$ cat config.mk
export PLATFORM = asap7
export DESIGN_NAME = arb_req_agent
export DESIGN_NICKNAME = d
export VERILOG_FILES = /design/src/rtl/arb_req_agent.sv
export SDC_FILE = /design/constraint.sdc
export NUM_CORES = 1
export LEC_CHECK = 0
export BUFFER_PORTS_ARGS = -buffer_cell BUFx2_ASAP7_75t_R
export CAP_MARGIN = 20
export CORE_ASPECT_RATIO = 0.75
export CORE_MARGIN = 1.2
export CORE_UTILIZATION = 35
export CORNER = TC
export DETAILED_ROUTE_END_ITERATION = 12
export PLACE_DENSITY_LB_ADDON = 0.3
export RECOVER_POWER = 25
export SLEW_MARGIN = 10
export SYNTH_ARGS = -nofsm -noshare
export SYNTH_HDL_FRONTEND = slang
export SYNTH_SLANG_ARGS = --single-unit
export TNS_END_PERCENT = 1
$ cat constraint.sdc
# times in ps, capacitances in fF
create_clock -name clk -period 450 [get_ports clk]
set_input_delay 22.5 -clock clk [delete_from_list [all_inputs] [get_ports clk]]
set_output_delay 22.5 -clock clk [all_outputs]
set_load 0.5 [all_outputs]
$ cat src/rtl/arb_req_agent.sv
// Requester-side agent for a 4-way round-robin arbiter: four client FIFOs feed
// request lines, and granted words are forwarded through one registered valid/ready output.
module arb_req_agent #(
    parameter int DATA_W = 8,
    parameter int DEPTH  = 4
) (
    input  logic                  clk,
    input  logic                  rst,
    input  logic [3:0]            in_valid,
    output logic [3:0]            in_ready,
    input  logic [4*DATA_W-1:0]   in_data,
    output logic                  req0,
    output logic                  req1,
    output logic                  req2,
    output logic                  req3,
    input  logic [2:0]            gnt_id,
    output logic                  out_valid,
    input  logic                  out_ready,
    output logic [DATA_W-1:0]     out_data,
    output logic [1:0]            out_src,
    output logic                  err
);

    localparam int AW = $clog2(DEPTH);
    localparam int CW = AW + 1;

    logic [DATA_W-1:0] mem_q [4][DEPTH];
    logic [AW-1:0]     wr_ptr_q [4];
    logic [AW-1:0]     wr_ptr_d [4];
    logic [AW-1:0]     rd_ptr_q [4];
    logic [AW-1:0]     rd_ptr_d [4];
    logic [CW-1:0]     cnt_q [4];
    logic [CW-1:0]     cnt_d [4];

    logic              out_valid_q, out_valid_d;
    logic [DATA_W-1:0] out_data_q, out_data_d;
    logic [1:0]        out_src_q, out_src_d;
    logic              err_q, err_d;

    logic [3:0] full, empty, req, push, pop;
    logic       can_load, gnt_hit, gnt_err;
    logic [1:0] gsel;

    // Requests come from registered occupancy and out_ready only, so gnt_id never
    // loops back combinationally into req.
    always_comb begin
        can_load = !out_valid_q || out_ready;
        for (int k = 0; k < 4; k++) begin
            full[k]     = (cnt_q[k] == CW'(DEPTH));
            empty[k]    = (cnt_q[k] == '0);
            req[k]      = !rst && !empty[k] && can_load;
            in_ready[k] = !rst && !full[k];
            push[k]     = in_valid[k] && !rst && !full[k];
        end
        gsel    = gnt_id[1:0];
        gnt_hit = !gnt_id[2] && req[gsel];
        if (gnt_id[2]) begin
            gnt_err = (gsel != 2'd0) || (req != 4'b0000);
        end else begin
            gnt_err = !req[gsel];
        end
        pop = gnt_hit ? (4'b0001 << gsel) : 4'b0000;
    end

    always_comb begin
        for (int k = 0; k < 4; k++) begin
            wr_ptr_d[k] = push[k] ? wr_ptr_q[k] + 1'b1 : wr_ptr_q[k];
            rd_ptr_d[k] = pop[k]  ? rd_ptr_q[k] + 1'b1 : rd_ptr_q[k];
            case ({push[k], pop[k]})
                2'b10:   cnt_d[k] = cnt_q[k] + 1'b1;
                2'b01:   cnt_d[k] = cnt_q[k] - 1'b1;
                default: cnt_d[k] = cnt_q[k];
            endcase
        end

        out_valid_d = out_valid_q;
        out_data_d  = out_data_q;
        out_src_d   = out_src_q;
        if (gnt_hit) begin
            out_valid_d = 1'b1;
            out_data_d  = mem_q[gsel][rd_ptr_q[gsel]];
            out_src_d   = gsel;
        end else if (out_ready) begin
            out_valid_d = 1'b0;
        end
        err_d = err_q || gnt_err;
    end

    // Storage carries no reset; emptiness is tracked solely by the counters.
    always_ff @(posedge clk) begin
        for (int k = 0; k < 4; k++) begin
            if (push[k]) begin
                mem_q[k][wr_ptr_q[k]] <= in_data[k*DATA_W +: DATA_W];
            end
        end
    end

    always_ff @(posedge clk) begin
        if (rst) begin
            for (int k = 0; k < 4; k++) begin
                wr_ptr_q[k] <= '0;
                rd_ptr_q[k] <= '0;
                cnt_q[k]    <= '0;
            end
            out_valid_q <= 1'b0;
            out_data_q  <= '0;
            out_src_q   <= 2'd0;
            err_q       <= 1'b0;
        end else begin
            for (int k = 0; k < 4; k++) begin
                wr_ptr_q[k] <= wr_ptr_d[k];
                rd_ptr_q[k] <= rd_ptr_d[k];
                cnt_q[k]    <= cnt_d[k];
            end
            out_valid_q <= out_valid_d;
            out_data_q  <= out_data_d;
            out_src_q   <= out_src_d;
            err_q       <= err_d;
        end
    end

    assign req0      = req[0];
    assign req1      = req[1];
    assign req2      = req[2];
    assign req3      = req[3];
    assign out_valid = out_valid_q;
    assign out_data  = out_data_q;
    assign out_src   = out_src_q;
    assign err       = err_q;

endmodule

==> summary.md <==
| Metric | Value |
|---|---|
| GRT Overall Usage | `0.0727` |
| DIE AREA | `437 um2` |
| Fmax | `2.86 GHz` |
| Synth warn | `1` |
| Ratio of final minimum period to clock period | `0.777` |
| CTS sink count | `168` |
| Clock H-tree levels | `4` |
| Vias in the first global route | `7593` |
| Starting Density | `0.358` |
| Number of remaining DRC errors | `0` |
| First-pass GRT wire length | `4.02 mm` |
| Unique masters post-synth | `33` |
| Status | `completed` |
| Top Layer Used | `M5` |
| Drt wl/cell | `2.24 um` |
| Mapped Avg Cell Area | `0.126 um2` |
| Reg clk slew, reported paths | `15 ps` |
| Flops & latches, synth | `168` |
| Pwr Density | `11700 nW/um2` |
| Filler Cells Inserted | `1643` |
| Final Hold Vio Count | `0` |
| Max-slew headroom | `0.493` |
| Crit Path Class | `reg -> reg` |
| Area Overhead vs Synth | `13.9%` |
| Die height | `18.4 um` |
| Final TNS setup | `0 ps` |
| Port Buf Inserts | `61` |
| Vias per cell | `7.15` |
| Period minus WS final | `349 ps` |
| Critical path required time | `522 ps` |
| Root Buffer | `BUFx8` |
| DP Worst Slack | `88.3 ps` |
| MaxCap Viol Count | `0` |
| Worst min path class | `in -> reg` |
| CTS buffer count | `17` |
| Iteration count of the initial detailed-routing pass | `4` |
| Initial DRC Count | `214` |
| Routed wl M3 | `1.10 mm` |
| Fin nets | `1078` |
| GRT overflow | `0` |
| ANT nets after route | `0` |
| Die Span X | `23.7 um` |
| Register area | `49.0 um2` |
| Pin count of the biggest net entering global routing | `60` |
| Vias | `8332` |
| Synthesized instance count | `946` |
| Share of cells above drive strength 1 | `0.334` |
| I/O pin count | `62` |
| Ant diodes | `0` |
| DP HPWL | `1.86 mm` |
| Sequential element share of the synthesized area | `0.410` |
| Worst Clk Skew | `7.40 ps` |
| Cell area after layout | `136 um2` |
| Largest fanout on the critical path | `22` |
| Startpoint type of the worst setup path | `flip-flop` |
| Worst Setup Slack, final | `101 ps` |
| Syn nets | `988` |
| P_leak | `117 nW` |
| Worst ir drop on vdd | `4.40 mV` |
| M4 Routed Length | `226 um` |
| GP Congestion | `0.538` |
| Mapped Area | `119 um2` |
| Placed Area | `122 um2` |
| CTS tree | `built` |
| Max Slew Vio Count | `0` |
| # setup viols final | `0` |
| PostCTS Resize Cnt | `0` |
| M2 Wirelength | `1.23 mm` |
| CTS max path bufs | `2` |
| Critical Path Sink Type | `flip-flop` |
| Drt total wl | `2.61 mm` |
| Worst slew pin tran | `162 ps` |
| Skew-Pair Late Insertion Delay | `81 ps` |
| # rows | `58` |
| RSZ-0062 raised after global routing | `no` |
| Area occupied by multi-input gates | `60.1 um2` |
| Overall Power | `0.00159 W` |
| Worst EP arrival | `422 ps` |
| Core box area | `333 um2` |
## synthesized netlist by cell type, drive strengths merged
cell / n / area share
AND2: 21 / 0.015
AND3: 30 / 0.023
AND4: 25 / 0.021
AO21: 138 / 0.10
AOI21: 6 / 0.0059
BUF: 72 / 0.052
DFFHQN: 168 / 0.41
INV: 89 / 0.033
NAND2: 85 / 0.063
NAND3: 3 / 0.0040
NOR2: 95 / 0.070
NOR3: 2 / 0.0027
OA21: 29 / 0.025
OA211: 76 / 0.074
OA22: 1 / 0.0012
OAI21: 20 / 0.020
OAI22: 1 / 0.0012
OR2: 19 / 0.014
OR3: 23 / 0.017
OR4: 23 / 0.020
OR5: 1 / 0.00098
XNOR2: 13 / 0.017
XOR2: 6 / 0.0082
## critical path, stage by stage (launching register included)
cell and delay [ps]:
DFFHQNx1 56, NOR2x1 35, OR3x1 58, OA211x2 43, OR3x2 73, OR3x1 50
AND3x2 21
## timing repair
| action | CTS | global route |
|---|---|---|
| endpoints found under the setup margin | 0 | 0 |
| hold endpoints to repair | 132 | 1 |
| hold buffers | 74 | 1 |
| setup buffers | 0 | 0 |
## flip-flops by register name, summed over array words and instances, names as in the netlist
name,count
cnt_q,12
err,1
mem_q,128
out_data,8
out_src,2
out_valid,1
rd_ptr_q,8
wr_ptr_q,8
## where the power goes
part,internal (W),switching (W)
clock network,0.000368,0.000203
registers,0.000616,0.0000740
logic,0.000192,0.000137
## path summary, 6_finish.rpt
kind         slack [ps]              startpoint                       end  cells past startpoint
max                 101  out_valid$_SDFFE_PP0P_  out_data[6]$_SDFFE_PP0P_                      6
min                   2             in_data[10]     mem_q[1][2]$_DFFE_PP_                      4
max reg2reg         101  out_valid$_SDFFE_PP0P_  out_data[6]$_SDFFE_PP0P_                      6
min reg2reg          65  mem_q[0][16]$_DFFE_PP_    mem_q[0][16]$_DFFE_PP_                      2
## cells by family (layout without fill, tap and decap cells)
kind of cell / after synthesis / count (layout) / share of synthesized area
AOI/OAI and AO/OA: 271 / 271 / 0.228
and+or+nand+nor: 327 / 327 / 0.251
DFF: 168 / 168 / 0.410
buffers and inverters: 161 / 264 / 0.0852
xor gates and xnor gates: 19 / 19 / 0.0256
## routing by layer
layer,global-route usage,up-vias
M1,-,3372
M2,0.193,4558
M3,0.123,362
M4,0.0289,40
M5,0.0131,0
M6,0,0
M7,0,-
## stage by stage
stage / instances / utilization / hold slack [ps]
after floorplan: 946 / - / 30.7
after global placement: 1058 / 0.365 / 53.0
after detailed placement: 1058 / 0.365 / 53.1
after CTS: 1164 / 0.408 / 0.405
after global routing: 1165 / 0.408 / 0.939
final: 1165 / 0.408 / 2.17
## placed cells by master, fill, tap and decap left out, types with 4 or more instances in the layout
cell,synthesis,routed
BUFx16f,0,16
INVx1,86,87
BUFx3,13,5
AO21x1,138,138
XNOR2x2,13,13
OR3x1,21,22
DFFHQNx1,168,168
AND3x2,8,8
OA21x2,29,29
OR4x1,23,23
AND4x1,25,25
BUFx2,50,138
OAI21x1,20,20
OR2x2,19,19
BUFx10,0,4
AOI21x1,6,6
NOR2x1,94,95
AND2x2,21,21
NAND2x1,84,85
XOR2x2,5,5
AND3x1,22,22
OA211x2,76,76
## area by class of cell
class,instances,area share
Multi-Input combinational cell,617,0.442
Sequential cell,168,0.360
Timing Repair Buffer,143,0.0783
Clock buffer,26,0.0558
Inverter,89,0.0291
Tap cell,116,0.0249
Clock inverter,6,0.00954
(Power assumes the default switching activity.)
